==> src/rtl/key_pkg.sv <==
// Shared definitions for the push-button front end: per-key FSM states and
// the key-index map used by the downstream clock mode/set logic.
package key_pkg;

  // Per-key debounce/classification states.
  typedef enum logic [2:0] {
    IDLE    = 3'd0,
    FILT_DN = 3'd1,
    DOWN    = 3'd2,
    LONG    = 3'd3,
    FILT_UP = 3'd4
  } key_state_e;

  localparam int NUM_KEYS = 4;

  // Bit positions of each button on the Key bus.
  localparam int KEY_MODE = 3;
  localparam int KEY_UP   = 2;
  localparam int KEY_DN   = 1;
  localparam int KEY_OK   = 0;

endpackage

==> src/rtl/key_filter.sv <==
// One push button: 2-FF synchroniser, debounce FSM and press classifier.
// The raw input is active-low; every output is a registered, active-high
// level (key_state) or single-cycle pulse.
module key_filter
  import key_pkg::*;
#(
  parameter int MCNT_DB   = 1_000_000,
  parameter int MCNT_LONG = 50_000_000,
  parameter int MCNT_RPT  = 10_000_000,
  parameter bit RPT_EN    = 1'b1
) (
  input  logic clk,
  input  logic reset,
  input  logic key_n,
  output logic key_state,
  output logic key_press,
  output logic key_short,
  output logic key_long,
  output logic key_repeat
);

  localparam int DB_W   = $clog2(MCNT_DB);
  localparam int HOLD_W = $clog2(MCNT_LONG);
  localparam int RPT_W  = $clog2(MCNT_RPT);

  // Terminal counts; each counter is compared against its last value and
  // never counts past it, so it cannot wrap.
  localparam logic [DB_W-1:0]   DB_LAST   = DB_W'(MCNT_DB - 1);
  localparam logic [HOLD_W-1:0] HOLD_LAST = HOLD_W'(MCNT_LONG - 1);
  localparam logic [RPT_W-1:0]  RPT_LAST  = RPT_W'(MCNT_RPT - 1);

  logic [1:0]        sync_q, sync_d;
  logic              k_s;
  key_state_e        state_q, state_d;
  logic [DB_W-1:0]   db_cnt_q, db_cnt_d;
  logic [HOLD_W-1:0] hold_cnt_q, hold_cnt_d;
  logic [RPT_W-1:0]  rpt_cnt_q, rpt_cnt_d;
  logic              long_flag_q, long_flag_d;
  logic              key_state_q, key_state_d;
  logic              press_q, press_d;
  logic              short_q, short_d;
  logic              long_q, long_d;
  logic              repeat_q, repeat_d;

  // Second synchroniser stage is the only view of the button the FSM uses.
  assign k_s = sync_q[1];

  // Shift the raw button level through the two synchroniser stages.
  always_comb begin
    sync_d = {sync_q[0], key_n};
  end

  // Next-state, counter and pulse logic for the debounce/classify FSM.
  always_comb begin
    state_d     = state_q;
    db_cnt_d    = db_cnt_q;
    hold_cnt_d  = hold_cnt_q;
    rpt_cnt_d   = rpt_cnt_q;
    long_flag_d = long_flag_q;
    key_state_d = key_state_q;
    press_d     = 1'b0;
    short_d     = 1'b0;
    long_d      = 1'b0;
    repeat_d    = 1'b0;

    case (state_q)
      IDLE: begin
        if (!k_s) begin
          state_d  = FILT_DN;
          db_cnt_d = {DB_W{1'b0}};
        end else begin
          state_d = IDLE;
        end
      end

      FILT_DN: begin
        if (k_s) begin
          // Press did not stay low for the whole window: treat as bounce.
          state_d = IDLE;
        end else if (db_cnt_q == DB_LAST) begin
          state_d     = DOWN;
          press_d     = 1'b1;
          key_state_d = 1'b1;
          hold_cnt_d  = {HOLD_W{1'b0}};
          long_flag_d = 1'b0;
        end else begin
          db_cnt_d = db_cnt_q + 1'b1;
        end
      end

      DOWN: begin
        // A release candidate takes precedence; the hold count freezes
        // while the release is being filtered.
        if (k_s) begin
          state_d  = FILT_UP;
          db_cnt_d = {DB_W{1'b0}};
        end else if (hold_cnt_q == HOLD_LAST) begin
          state_d     = LONG;
          long_d      = 1'b1;
          long_flag_d = 1'b1;
          rpt_cnt_d   = {RPT_W{1'b0}};
        end else begin
          hold_cnt_d = hold_cnt_q + 1'b1;
        end
      end

      LONG: begin
        if (k_s) begin
          state_d  = FILT_UP;
          db_cnt_d = {DB_W{1'b0}};
        end else if (rpt_cnt_q == RPT_LAST) begin
          repeat_d  = RPT_EN;
          rpt_cnt_d = {RPT_W{1'b0}};
        end else begin
          rpt_cnt_d = rpt_cnt_q + 1'b1;
        end
      end

      FILT_UP: begin
        if (!k_s) begin
          // Release glitch: resume the hold phase we came from, silently.
          if (long_flag_q) begin
            state_d = LONG;
          end else begin
            state_d = DOWN;
          end
        end else if (db_cnt_q == DB_LAST) begin
          state_d     = IDLE;
          key_state_d = 1'b0;
          short_d     = ~long_flag_q;
        end else begin
          db_cnt_d = db_cnt_q + 1'b1;
        end
      end

      default: begin
        state_d = IDLE;
      end
    endcase
  end

  // State, counter, synchroniser and output registers with synchronous reset.
  always_ff @(posedge clk) begin
    if (reset) begin
      sync_q      <= 2'b11;
      state_q     <= IDLE;
      db_cnt_q    <= {DB_W{1'b0}};
      hold_cnt_q  <= {HOLD_W{1'b0}};
      rpt_cnt_q   <= {RPT_W{1'b0}};
      long_flag_q <= 1'b0;
      key_state_q <= 1'b0;
      press_q     <= 1'b0;
      short_q     <= 1'b0;
      long_q      <= 1'b0;
      repeat_q    <= 1'b0;
    end else begin
      sync_q      <= sync_d;
      state_q     <= state_d;
      db_cnt_q    <= db_cnt_d;
      hold_cnt_q  <= hold_cnt_d;
      rpt_cnt_q   <= rpt_cnt_d;
      long_flag_q <= long_flag_d;
      key_state_q <= key_state_d;
      press_q     <= press_d;
      short_q     <= short_d;
      long_q      <= long_d;
      repeat_q    <= repeat_d;
    end
  end

  assign key_state  = key_state_q;
  assign key_press  = press_q;
  assign key_short  = short_q;
  assign key_long   = long_q;
  assign key_repeat = repeat_q;

endmodule

==> src/rtl/key_event_detector.sv <==
// Four independent button filters feeding the clock's mode/set logic with
// debounced levels and classified press events instead of raw key lines.
module key_event_detector
  import key_pkg::*;
#(
  parameter int MCNT_DB   = 1_000_000,
  parameter int MCNT_LONG = 50_000_000,
  parameter int MCNT_RPT  = 10_000_000,
  parameter bit RPT_EN    = 1'b1
) (
  input  logic       Clk,
  input  logic       Reset,
  input  logic [3:0] Key,
  output logic [3:0] Key_state,
  output logic [3:0] Key_press,
  output logic [3:0] Key_short,
  output logic [3:0] Key_long,
  output logic [3:0] Key_repeat
);

  // One filter per key; no key has priority over another.
  for (genvar i = 0; i < NUM_KEYS; i++) begin : g_key
    key_filter #(
      .MCNT_DB  (MCNT_DB),
      .MCNT_LONG(MCNT_LONG),
      .MCNT_RPT (MCNT_RPT),
      .RPT_EN   (RPT_EN)
    ) u_filter (
      .clk       (Clk),
      .reset     (Reset),
      .key_n     (Key[i]),
      .key_state (Key_state[i]),
      .key_press (Key_press[i]),
      .key_short (Key_short[i]),
      .key_long  (Key_long[i]),
      .key_repeat(Key_repeat[i])
    );
  end

endmodule

==> config.mk <==
export PLATFORM = asap7
export DESIGN_NAME = key_event_detector
export DESIGN_NICKNAME = d
export VERILOG_FILES = /design/src/rtl/key_pkg.sv /design/src/rtl/key_filter.sv /design/src/rtl/key_event_detector.sv
export SDC_FILE = /design/constraint.sdc
export NUM_CORES = 1
export LEC_CHECK = 0
export BUFFER_PORTS_ARGS = -buffer_cell BUFx4_ASAP7_75t_R
export CORE_ASPECT_RATIO = 1.5
export CORE_MARGIN = 1.2
export CORE_UTILIZATION = 50
export CORNER = BC
export CTS_CLUSTER_SIZE = 24
export DETAILED_ROUTE_END_ITERATION = 8
export GPL_ROUTABILITY_DRIVEN = 0
export HOLD_SLACK_MARGIN = 15.0
export PLACE_DENSITY = 0.76
export SYNTH_ARGS = -nofsm -noshare
export SYNTH_HDL_FRONTEND = slang
export SYNTH_SLANG_ARGS = --single-unit
==> constraint.sdc <==
# times in ps, capacitances in fF
create_clock -name Clk -period 400 [get_ports Clk]
set_input_delay 20 -clock Clk [delete_from_list [all_inputs] [get_ports Clk]]
set_output_delay 20 -clock Clk [all_outputs]
set_load 0.5 [all_outputs]
==> impl_metrics.csv, run 1 <==
group,metric,value,unit
setup_path,critical_path.slowest_cell,"OR3x1",
synth,ys_top_cells_by_count,"DFFHQNx1 (324), OR3x1 (163), AND3x1 (154)",
synth,ys_seq_elements,324,
synth,synth-seq-area-share,39.97,%
synth,syn-num-nets,1804,
timing,timing.final.hold_violations,0,
timing,post-route-worst-setup-slack,69.20,ps
placed_design,dpl_worst_slack,66.49,ps
layout,regArea,94.48,sq um
timing,rsz0062_at_grt,"false",
clock_network,tritoncts,"done",
setup_path,timing.critical_path.buf_inv,0,
layout,antenna_fix_cells,0,
global_routing,largest_net_degree_at_the_start_of_global_routing,34,
global_routing,grt.overflow.total,0,
clock_network,htree_num_levels,1,
clock_network,postCtsSetupBuffers,0,
synth,synth_largest_area_cell,"DFFHQNx1",
synth,syn_inst,1798,
global_routing,global_route_wire_length_before_repair,6393,um
floorplanning,floorplan.die.width,20.15,um
clock_network,tritoncts_num_sinks,324,
pwr,vdd_drop_max,3190,uV
placed_design,placement.cell_area,237.6,sq um
setup_path,crit_top_cell,"OR3x1",
timing,report.final.slew_viol_count,0,
setup_path,worst_path_largest_cell_delay,55,ps
setup_path,worst_ep_required_time,466,ps
layout,num-nets-final,1771,
timing,timing.final.setup_violations,0,
route,first_pass_iters,4,
setup_path,worst-path-max-fanout,17,
timing,period_share,82.70,%
setup_path,worstPathCellList,"OR4x1 -> OR5x1 -> OR3x1 -> AO21x1 -> OR3x1 -> OR3x1 -> OA211x2",
setup_path,worst_ep_arrival,397,ps
setup_path,critPathCaptureType,"flip-flop",
timing,final_hold_slack,17.38,ps
clock_network,worst_skew_pair.late_latency,68,ps
floorplanning,top_level_ports,26,
floorplanning,floorplan.die_area,585.0,sq um
global_routing,first_global_vias,14740,
synth,ys_warn_count,1,
global_routing,grt_use_total,7.672,%
timing,final_setup_tns,0,ps
floorplanning,die_height,29.03,um
route,route.vias.total,15300,
route,route.detailed.wl_per_inst,1.922,um
floorplanning,start_util,50.59,%
placed_design,hpwlAfterDp,2634,um
synth,largest_cells_by_area_after_synthesis,"DFFHQNx1 (40%), OAI21x1 (6.1%), OR3x1 (6.0%)",
worst_hold_path,hold_path.class,"in2reg",
timing,worstMarginPinSlew,150.8,ps
pwr,power.density,8542,nW/um^2
synth,post_synth_arst_share,0,%
setup_path,critical_path_class,"reg2reg",
pwr,leakagePower,152.0,nW
synth,synth_top_flop_cell,"DFFHQNx1",
route,drc,0,
clock_network,clock_root_buffer_master,"BUFx8",
synth,cell_area_after_technology_mapping,236.4,sq um
timing,fmaxAchievable,3.023,GHz
route,final_antenna_violating_net_count,0,
setup_path,crit_path_start_kind,"flip-flop",
layout,area_occupied_by_multi_input_gates,128.7,sq um
synth,yosys.area.top_type_share,39.97,%
route,dr.first_iter.drc_count,483,
route,drt-total-wl,3774,um
clock_network,inserted_clock_buffers,17,
setup_path,crit_family,"simple AND/OR/NAND/NOR gates",
clock_network,clkSlewWorstSetupHoldPaths,21,ps
pwr,p_total,2.092,mW
layout,design_area,244.9,sq um
timing,shortest_period_the_worst_path_allows,330.8,ps
route,drt-vias-per-instance,7.789,
status,status,"finished clean",
layout,nFillCells,2298,
layout,areaGrowthSynthToFinish,3.627,%
floorplanning,rows,98,
layout,fin_util,52.42,%
synth,yosys.cell_count.top_type,"DFFHQNx1",
floorplanning,core_region_area,467.2,sq um
placed_design,placed_cell_count,1922,
placed_design,portBuffers,25,
layout,fin_cells,1964,
timing,timing.slew.headroom,52.89,%
layout,post_route_cells_drive_above_1_share,24.94,%
clock_network,clockBufferDepth,3,
flow_run,cap_violations,0,
timing,final_worst_clock_skew,7.658,ps
synth,number_of_distinct_standard_cells_referenced_by_the_synthesized_netlist,36,
synth,synth_area_per_cell,0.1315,sq um
## routing by layer
layer  wire (um)  share of wire [%]  track usage [%]  up-vias
M7             0                  0                0        -
M6             0                  0                0        0
M5            56                1.5            1.293        0
M4           194                5.1            1.096       40
M3          2103                 56            18.30      481
M2          1420                 38            16.04     8512
M1             -                  -                -     6265
## state kept, by name, summed over array words and instances, names as in the netlist, 8 cells and up
name	cells
g_key.u_filter.db_cnt_q	80
g_key.u_filter.sync_q	8
g_key.u_filter.hold_cnt_q	104
g_key.u_filter.rpt_cnt_q	96
g_key.u_filter.state_q	12
## cells by family (layout without fill, tap and decap cells)
group	Yosys count	after routing	synth area share, %
buffers and inverters	235	205	5.595
xor gates and xnor gates	91	91	6.175
DFF	324	324	39.97
and+or+nand+nor	853	853	33.88
AOI/OAI and AO/OA	295	295	14.37
## worst register-to-register path: stages (launching register included)
cell,delay (ps)
DFFHQNx1,51
OR4x1,30
OR5x1,41
OR3x1,35
AO21x1,53
OR3x1,60
OR3x1,33
OA211x2,27
## layout by cell type, fill, tap and decap left out, drive strengths merged
| cell type | netlist | layout |
|---|---|---|
| INV | 135 | 135 |
| AO31 | 1 | 1 |
| AO211 | 2 | 2 |
| XOR2 | 69 | 69 |
| AND4 | 30 | 30 |
| AND3 | 155 | 155 |
| NAND3 | 2 | 2 |
| NOR3 | 14 | 14 |
| OR4 | 110 | 110 |
| DFFHQN | 324 | 324 |
| OAI22 | 2 | 2 |
| OA21 | 34 | 34 |
| AOI22 | 1 | 1 |
| AOI211 | 9 | 9 |
| NOR2 | 51 | 51 |
| OAI21 | 123 | 123 |
| AOI21 | 27 | 27 |
| OR2 | 60 | 60 |
| XNOR2 | 22 | 22 |
| AO21 | 42 | 42 |
| OA211 | 50 | 50 |
| OR5 | 42 | 42 |
| BUF | 100 | 70 |
| AO22 | 1 | 1 |
| AND5 | 19 | 19 |
| AND2 | 117 | 117 |
| OR3 | 173 | 173 |
| NAND2 | 80 | 80 |
| OA31 | 3 | 3 |
## final timing paths
path / start / to / slack [ps] / cells past startpoint
max: g_key[1].u_filter.db_cnt_q[17]$_SDFFE_PP0P_ / g_key[1].u_filter.hold_cnt_q[23]$_SDFFE_PP0P_ / 69 / 7
min: Key[3] / g_key[3].u_filter.sync_q[0]$_SDFF_PP1_ / 17 / 6
max reg2reg: g_key[1].u_filter.db_cnt_q[17]$_SDFFE_PP0P_ / g_key[1].u_filter.hold_cnt_q[23]$_SDFFE_PP0P_ / 69 / 7
min reg2reg: g_key[1].u_filter.sync_q[0]$_SDFF_PP1_ / g_key[1].u_filter.sync_q[1]$_SDFF_PP1_ / 30 / 1
## area by class of cell
type | count | share of cell area (%)
inverter | 135 | 2.411
tap | 196 | 2.333
multi-input combinational | 1239 | 52.53
clock buffer | 22 | 2.411
sequential | 324 | 38.57
timing repair buffer | 48 | 1.744
## power by group
| group | internal, mW | switching, mW |
|---|---|---|
| sequential | 1.22 | 0.00546 |
| clock | 0.413 | 0.399 |
| combinational | 0.0170 | 0.0360 |
| total | 1.65 | 0.440 |
## repair_timing
item	CTS	global route
endpoints found under the hold margin	16	0
hold buffers	20	0
resized for setup	0	0
(Power assumes the default switching activity.)
==> run 2, diff against run 1 <==
--- a/config.mk
+++ b/config.mk
@@ -14,7 +14,7 @@
 export DETAILED_ROUTE_END_ITERATION = 8
 export GPL_ROUTABILITY_DRIVEN = 0
 export HOLD_SLACK_MARGIN = 15.0
-export PLACE_DENSITY = 0.76
+export PLACE_DENSITY = 0.79
 export SYNTH_ARGS = -nofsm -noshare
 export SYNTH_HDL_FRONTEND = slang
 export SYNTH_SLANG_ARGS = --single-unit
==> constraint.sdc (replaced) <==
# times in ps, capacitances in fF
create_clock -name Clk -period 270 [get_ports Clk]
set_input_delay 13.5 -clock Clk [delete_from_list [all_inputs] [get_ports Clk]]
set_output_delay 13.5 -clock Clk [all_outputs]
set_load 0.5 [all_outputs]
==> impl_metrics.csv, run 2 (same netlist as run 1, synthesis figures left out) <==
group,metric,value,unit
global_routing,grt.overflow.total,0,
global_routing,grt_use_total,8.255,%
floorplanning,die_height,29.03,um
clock_network,clock_root_buffer_master,"BUFx8",
pwr,clkPwrFrac,40.4,%
status,status,"finished clean",
global_routing,largest_net_degree_at_the_start_of_global_routing,26,
layout,nFillCells,2258,
floorplanning,start_util,50.59,%
clock_network,tritoncts,"done",
placed_design,portBuffers,25,
layout,largest_reg_flops,104,
placed_design,placed_cell_count,2110,
setup_path,worst-path-max-fanout,9,
setup_path,worst_path_largest_cell_delay,50,ps
clock_network,clkSlewWorstSetupHoldPaths,14,ps
timing,timing.final.setup_violations,0,
pwr,power.density,12160,nW/um^2
layout,most-common-layout-cells,"DFFHQNx1 (321), BUFx3 (187), OR3x1 (160)",
route,drc,0,
setup_path,crit_family,"simple AND/OR/NAND/NOR gates",
timing,fmaxAchievable,3.780,GHz
floorplanning,rows,98,
pwr,vdd_drop_max,5406,uV
clock_network,tritoncts_num_sinks,324,
layout,largest_registers_in_the_final_layout,"g_key.u_filter.hold_cnt_q: 104 flops, g_key.u_filter.rpt_cnt_q: 96 flops, g_key.u_filter.db_cnt_q: 80 flops",
floorplanning,top_level_ports,26,
layout,area_occupied_by_multi_input_gates,128.8,sq um
placed_design,hpwlAfterDp,2988,um
clock_network,worst_skew_pair.late_latency,71,ps
route,drt-vias-per-instance,7.488,
clock_network,htree_num_levels,1,
floorplanning,floorplan.die_area,585.0,sq um
route,route.detailed.wl_per_inst,1.875,um
pwr,p_total,3.206,mW
worst_hold_path,hold_path.class,"in2reg",
pwr,p_sw_share,22.34,%
route,final_antenna_violating_net_count,0,
timing,period_share,97.99,%
flow_run,cap_violations,0,
layout,fin_cells,2166,
layout,regMostFlops,"g_key.u_filter.hold_cnt_q",
pwr,pwr-share-seq,56.6,%
route,first_pass_iters,6,
setup_path,worst_ep_arrival,320,ps
timing,report.final.slew_viol_count,0,
timing,shortest_period_the_worst_path_allows,264.6,ps
floorplanning,floorplan.die.width,20.15,um
timing,final_worst_clock_skew,8.027,ps
timing,final_setup_tns,0,ps
layout,areaGrowthSynthToFinish,11.52,%
global_routing,first_global_vias,15720,
pwr,leakagePower,181.5,nW
setup_path,timing.critical_path.buf_inv,0,
layout,regArea,94.52,sq um
floorplanning,core_region_area,467.2,sq um
route,dr.first_iter.drc_count,397,
layout,num-nets-final,1967,
layout,fin_util,56.41,%
timing,worstMarginPinSlew,103.1,ps
layout,layout.cells.most_common,"DFFHQNx1",
timing,timing.slew.headroom,67.80,%
setup_path,worst_ep_required_time,325,ps
layout,antenna_fix_cells,0,
setup_path,worstPathCellList,"OR4x1 -> OR3x2 -> OR4x1 -> AO211x2 -> OR5x2 -> OR3x1 -> AOI21x1",
global_routing,global_route_wire_length_before_repair,6851,um
pwr,p_comb_share,3.0,%
setup_path,critical_path_class,"reg2reg",
setup_path,critical_path.slowest_cell,"OR5x2",
clock_network,inserted_clock_buffers,18,
clock_network,clockBufferDepth,3,
route,drt-total-wl,4062,um
route,route.vias.total,16220,
setup_path,critPathCaptureType,"flip-flop",
timing,rsz0062_at_grt,"false",
pwr,total_switching_power,0.7163,mW
timing,timing.final.hold_violations,0,
setup_path,crit_top_cell,"OR4x1",
layout,post_route_cells_drive_above_1_share,33.10,%
setup_path,crit_path_start_kind,"flip-flop",
pwr,internal_cell_power,2.490,mW
-- run 2: layer usage --
layer | GRT usage, % | routed length, um
M7 | 0 | 0
M5 | 1.348 | 58
M2 | 16.95 | 1487
M6 | 0 | 0
M3 | 20.08 | 2315
M4 | 1.037 | 201
-- run 2: worst register-to-register path: stages, from the launching register on --
cell and delay [ps]:
DFFHQNx1 39, OR4x1 31, OR3x2 31, OR4x1 36, AO211x2 23, OR5x2 50
OR3x1 31, AOI21x1 10
-- run 2: cell type report --
class / count / area share (%)
multi-input combinational: 1240 / 48.88
sequential: 324 / 35.86
timing repair buffer: 242 / 8.170
clock buffer: 26 / 2.340
inverter: 135 / 2.240
tap: 196 / 2.168
clock inverter: 3 / 0.3374
-- run 2: path summary, 6_finish.rpt --
check / start / cells past startpoint / slack, ps / end
setup / recovery: g_key[0].u_filter.hold_cnt_q[5]$_SDFFE_PP0P_ / 7 / 5 / g_key[0].u_filter.rpt_cnt_q[22]$_SDFFE_PP0P_
hold / removal: Reset / 5 / 19 / g_key[0].u_filter.key_state$_SDFFE_PP0P_
setup reg to reg: g_key[0].u_filter.hold_cnt_q[5]$_SDFFE_PP0P_ / 7 / 5 / g_key[0].u_filter.rpt_cnt_q[22]$_SDFFE_PP0P_
hold reg to reg: g_key[0].u_filter.sync_q[0]$_SDFF_PP1_ / 1 / 30 / g_key[0].u_filter.sync_q[1]$_SDFF_PP1_
-- run 2: power groups by stage --
stage | sequential [mW] | combinational [mW] | clock, mW
2_1_floorplan | 1.88 | 0.0733 | 0
3_3_place_gp | 1.88 | 0.0884 | 0
3_5_place_dp | 1.88 | 0.0891 | 0
4_1_cts | 1.82 | 0.0967 | 1.31
5_1_grt | 1.81 | 0.101 | 1.35
6_report | 1.81 | 0.0968 | 1.30
-- run 2: repair_timing --
action | CTS | global route
hold endpoints to repair | 59 | 0
resized for setup | 1 | 2
setup buffers | 0 | 2
pin swaps | 0 | 3
gates cloned | 0 | 1
setup endpoints to repair | 1 | 5
hold buffers | 24 | 0
-- run 2: through the flow --
stage,hold WS (ps),area (sq um),setup WS (ps)
finish,19.21,263.6,5.433
CTS,15.91,263.3,1.589
detailed placement,30.97,254.5,-0.4926
floorplan,18.05,236.9,-27.58
global placement,30.60,254.5,2.206
global route,17.73,263.6,0.4083
==> run 3, diff against run 2 <==
--- a/config.mk
+++ b/config.mk
@@ -5,8 +5,7 @@
 export SDC_FILE = /design/constraint.sdc
 export NUM_CORES = 1
 export LEC_CHECK = 0
-export BUFFER_PORTS_ARGS = -buffer_cell BUFx4_ASAP7_75t_R
-export CORE_ASPECT_RATIO = 1.5
+export BUFFER_PORTS_ARGS = -buffer_cell BUFx2_ASAP7_75t_R
 export CORE_MARGIN = 1.2
 export CORE_UTILIZATION = 50
 export CORNER = BC
==> impl_metrics.csv, run 3 (same netlist as run 1, synthesis figures left out) <==
group,metric,value,unit
layout,largest_registers_in_the_final_layout,"g_key.u_filter.hold_cnt_q: 104 flops, g_key.u_filter.rpt_cnt_q: 96 flops, g_key.u_filter.db_cnt_q: 80 flops",
floorplanning,start_util,51.17,%
layout,regMostFlops,"g_key.u_filter.hold_cnt_q",
clock_network,inserted_clock_buffers,18,
floorplanning,core_region_area,461.9,sq um
clock_network,clockBufferDepth,3,
route,routed-wl-m4,231,um
layout,layout.cells.most_common,"DFFHQNx1",
layout,design_area,265.9,sq um
worst_hold_path,timing.hold.worst_path_depth,7,
floorplanning,die_height,24.14,um
floorplanning,rows,79,
placed_design,portBuffers,25,
worst_hold_path,min_delay_worst_endpoint,"g_key[1].u_filter.sync_q[0]$_SDFF_PP1_",
layout,areaGrowthSynthToFinish,12.50,%
pwr,leakagePower,187.5,nW
pwr,p_total,3.346,mW
global_routing,largest_net_degree_at_the_start_of_global_routing,25,
setup_path,reg2reg_setup_slack,6,ps
setup_path,critical_path_class,"reg2reg",
pwr,power.density,12580,nW/um^2
route,final_antenna_violating_net_count,0,
worst_hold_path,hold_path_startpoint,"Key[1]",
global_routing,grt.overflow.total,0,
layout,fin_util,57.57,%
global_routing,grt_use_total,8.071,%
setup_path,worstRegToRegCells,7,
route,top_signal_layer_used,"M5",
route,drt-m2-wl,1604,um
status,status,"finished clean",
floorplanning,floorplan.die_area,582.8,sq um
clock_network,tritoncts_num_sinks,324,
clock_network,clock_root_buffer_master,"BUFx8",
clock_network,htree_num_levels,1,
setup_path,worst-path-max-fanout,3,
timing,worstMarginPinSlew,91.43,ps
placed_design,placed_cell_count,2102,
clock_network,worst_skew_pair.late_latency,69,ps
timing,final_worst_clock_skew,7.105,ps
route,route.detailed.wl_per_inst,1.849,um
layout,most-common-layout-cells,"DFFHQNx1 (320), BUFx3 (216), OR3x1 (161)",
flow_run,cap_violations,0,
timing,final_hold_slack,18.93,ps
clock_network,tritoncts,"done",
layout,post_route_cells_drive_above_1_share,34.33,%
layout,num-nets-final,2002,
setup_path,critical_path.reg2reg.endpoint,"g_key[2].u_filter.rpt_cnt_q[21]$_SDFFE_PP0P_",
floorplanning,top_level_ports,26,
timing,timing.final.setup_violations,0,
floorplanning,floorplan.die.width,24.14,um
pwr,vdd_drop_max,7422,uV
setup_path,r2r-start,"g_key[2].u_filter.rpt_cnt_q[4]$_SDFFE_PP0P_",
layout,fin_cells,2165,
route,first_pass_iters,4,
global_routing,first_global_vias,15600,
layout,largest_reg_flops,104,
timing,final_setup_tns,0,ps
layout,antenna_fix_cells,0,
setup_path,crit_path_start_kind,"flip-flop",
route,drt-vias-per-instance,7.559,
timing,timing.slew.headroom,71.43,%
timing,period_share,97.94,%
route,dr.first_iter.drc_count,394,
timing,fmaxAchievable,3.782,GHz
placed_design,dpl_worst_slack,0.2436,ps
route,wl_m3,2095,um
timing,shortest_period_the_worst_path_allows,264.4,ps
setup_path,critPathCaptureType,"flip-flop",
timing,timing.final.hold_violations,0,
setup_path,worst_ep_arrival,323,ps
route,drt-total-wl,4003,um
placed_design,placement.cell_area,255.6,sq um
setup_path,worst_ep_required_time,329,ps
timing,report.final.slew_viol_count,0,
clock_network,clkSlewWorstSetupHoldPaths,16,ps
route,drc,0,
timing,post-route-worst-setup-slack,5.559,ps
placed_design,hpwlAfterDp,2911,um
global_routing,global_route_wire_length_before_repair,6781,um
route,route.vias.total,16370,
worst_hold_path,hold_path.class,"in2reg",
[run 3: worst max path at each step]
| stage | depth (start not counted) | slack (ps) | start | end |
|---|---|---|---|---|
| global route | 8 | -0.4 | g_key[0].u_filter.hold_cnt_q[3]$_SDFFE_PP0P_ | g_key[0].u_filter.rpt_cnt_q[21]$_SDFFE_PP0P_ |
| CTS | 8 | 0.6 | g_key[0].u_filter.db_cnt_q[16]$_SDFFE_PP0P_ | g_key[0].u_filter.hold_cnt_q[10]$_SDFFE_PP0P_ |
| finish | 7 | 6 | g_key[2].u_filter.rpt_cnt_q[4]$_SDFFE_PP0P_ | g_key[2].u_filter.rpt_cnt_q[21]$_SDFFE_PP0P_ |
| detailed placement | 8 | 0.2 | g_key[0].u_filter.db_cnt_q[16]$_SDFFE_PP0P_ | g_key[0].u_filter.hold_cnt_q[10]$_SDFFE_PP0P_ |
| global placement | 8 | 3 | g_key[0].u_filter.db_cnt_q[16]$_SDFFE_PP0P_ | g_key[0].u_filter.hold_cnt_q[10]$_SDFFE_PP0P_ |
| floorplan | 7 | -28 | g_key[2].u_filter.rpt_cnt_q[0]$_SDFFE_PP0P_ | g_key[2].u_filter.rpt_cnt_q[21]$_SDFFE_PP0P_ |
[run 3: what timing repair did]
action                     CTS  global route
setup endpoints to repair    0            19
setup buffers                0             7
hold endpoints to repair    48             0
gates resized for setup      0             2
hold buffers                25             0
[run 3: power breakdown]
group          switching, mW  internal [mW]
logic                 0.0612         0.0378
clock network          0.636          0.796
registers            0.00378           1.81
total                  0.701           2.64
[run 3: layer usage]
| layer | vias to the layer above | global-route usage (%) |
|---|---|---|
| M7 | - | 0 |
| M6 | 0 | 0 |
| M5 | 0 | 1.358 |
| M4 | 63 | 0.9913 |
| M3 | 612 | 17.57 |
| M2 | 8956 | 19.01 |
| M1 | 6735 | - |
[run 3: critical path: stages, from the launching register on]
cell and delay, ps:
DFFHQNx1 39, OR5x1 37, OR3x2 26, OR5x1 35, OR5x2 41, OR4x2 37, XOR2x2 26, AND2x2 14
[run 3: cell type report]
type,instances,area (sq um)
Clock buffer,29,7.698
Clock inverter,2,0.1458
Multi-Input combinational cell,1239,128.7
Tap cell,158,4.607
Sequential cell,324,94.54
Timing Repair Buffer,278,24.29
Inverter,135,5.905
Fill cell,2232,196.0
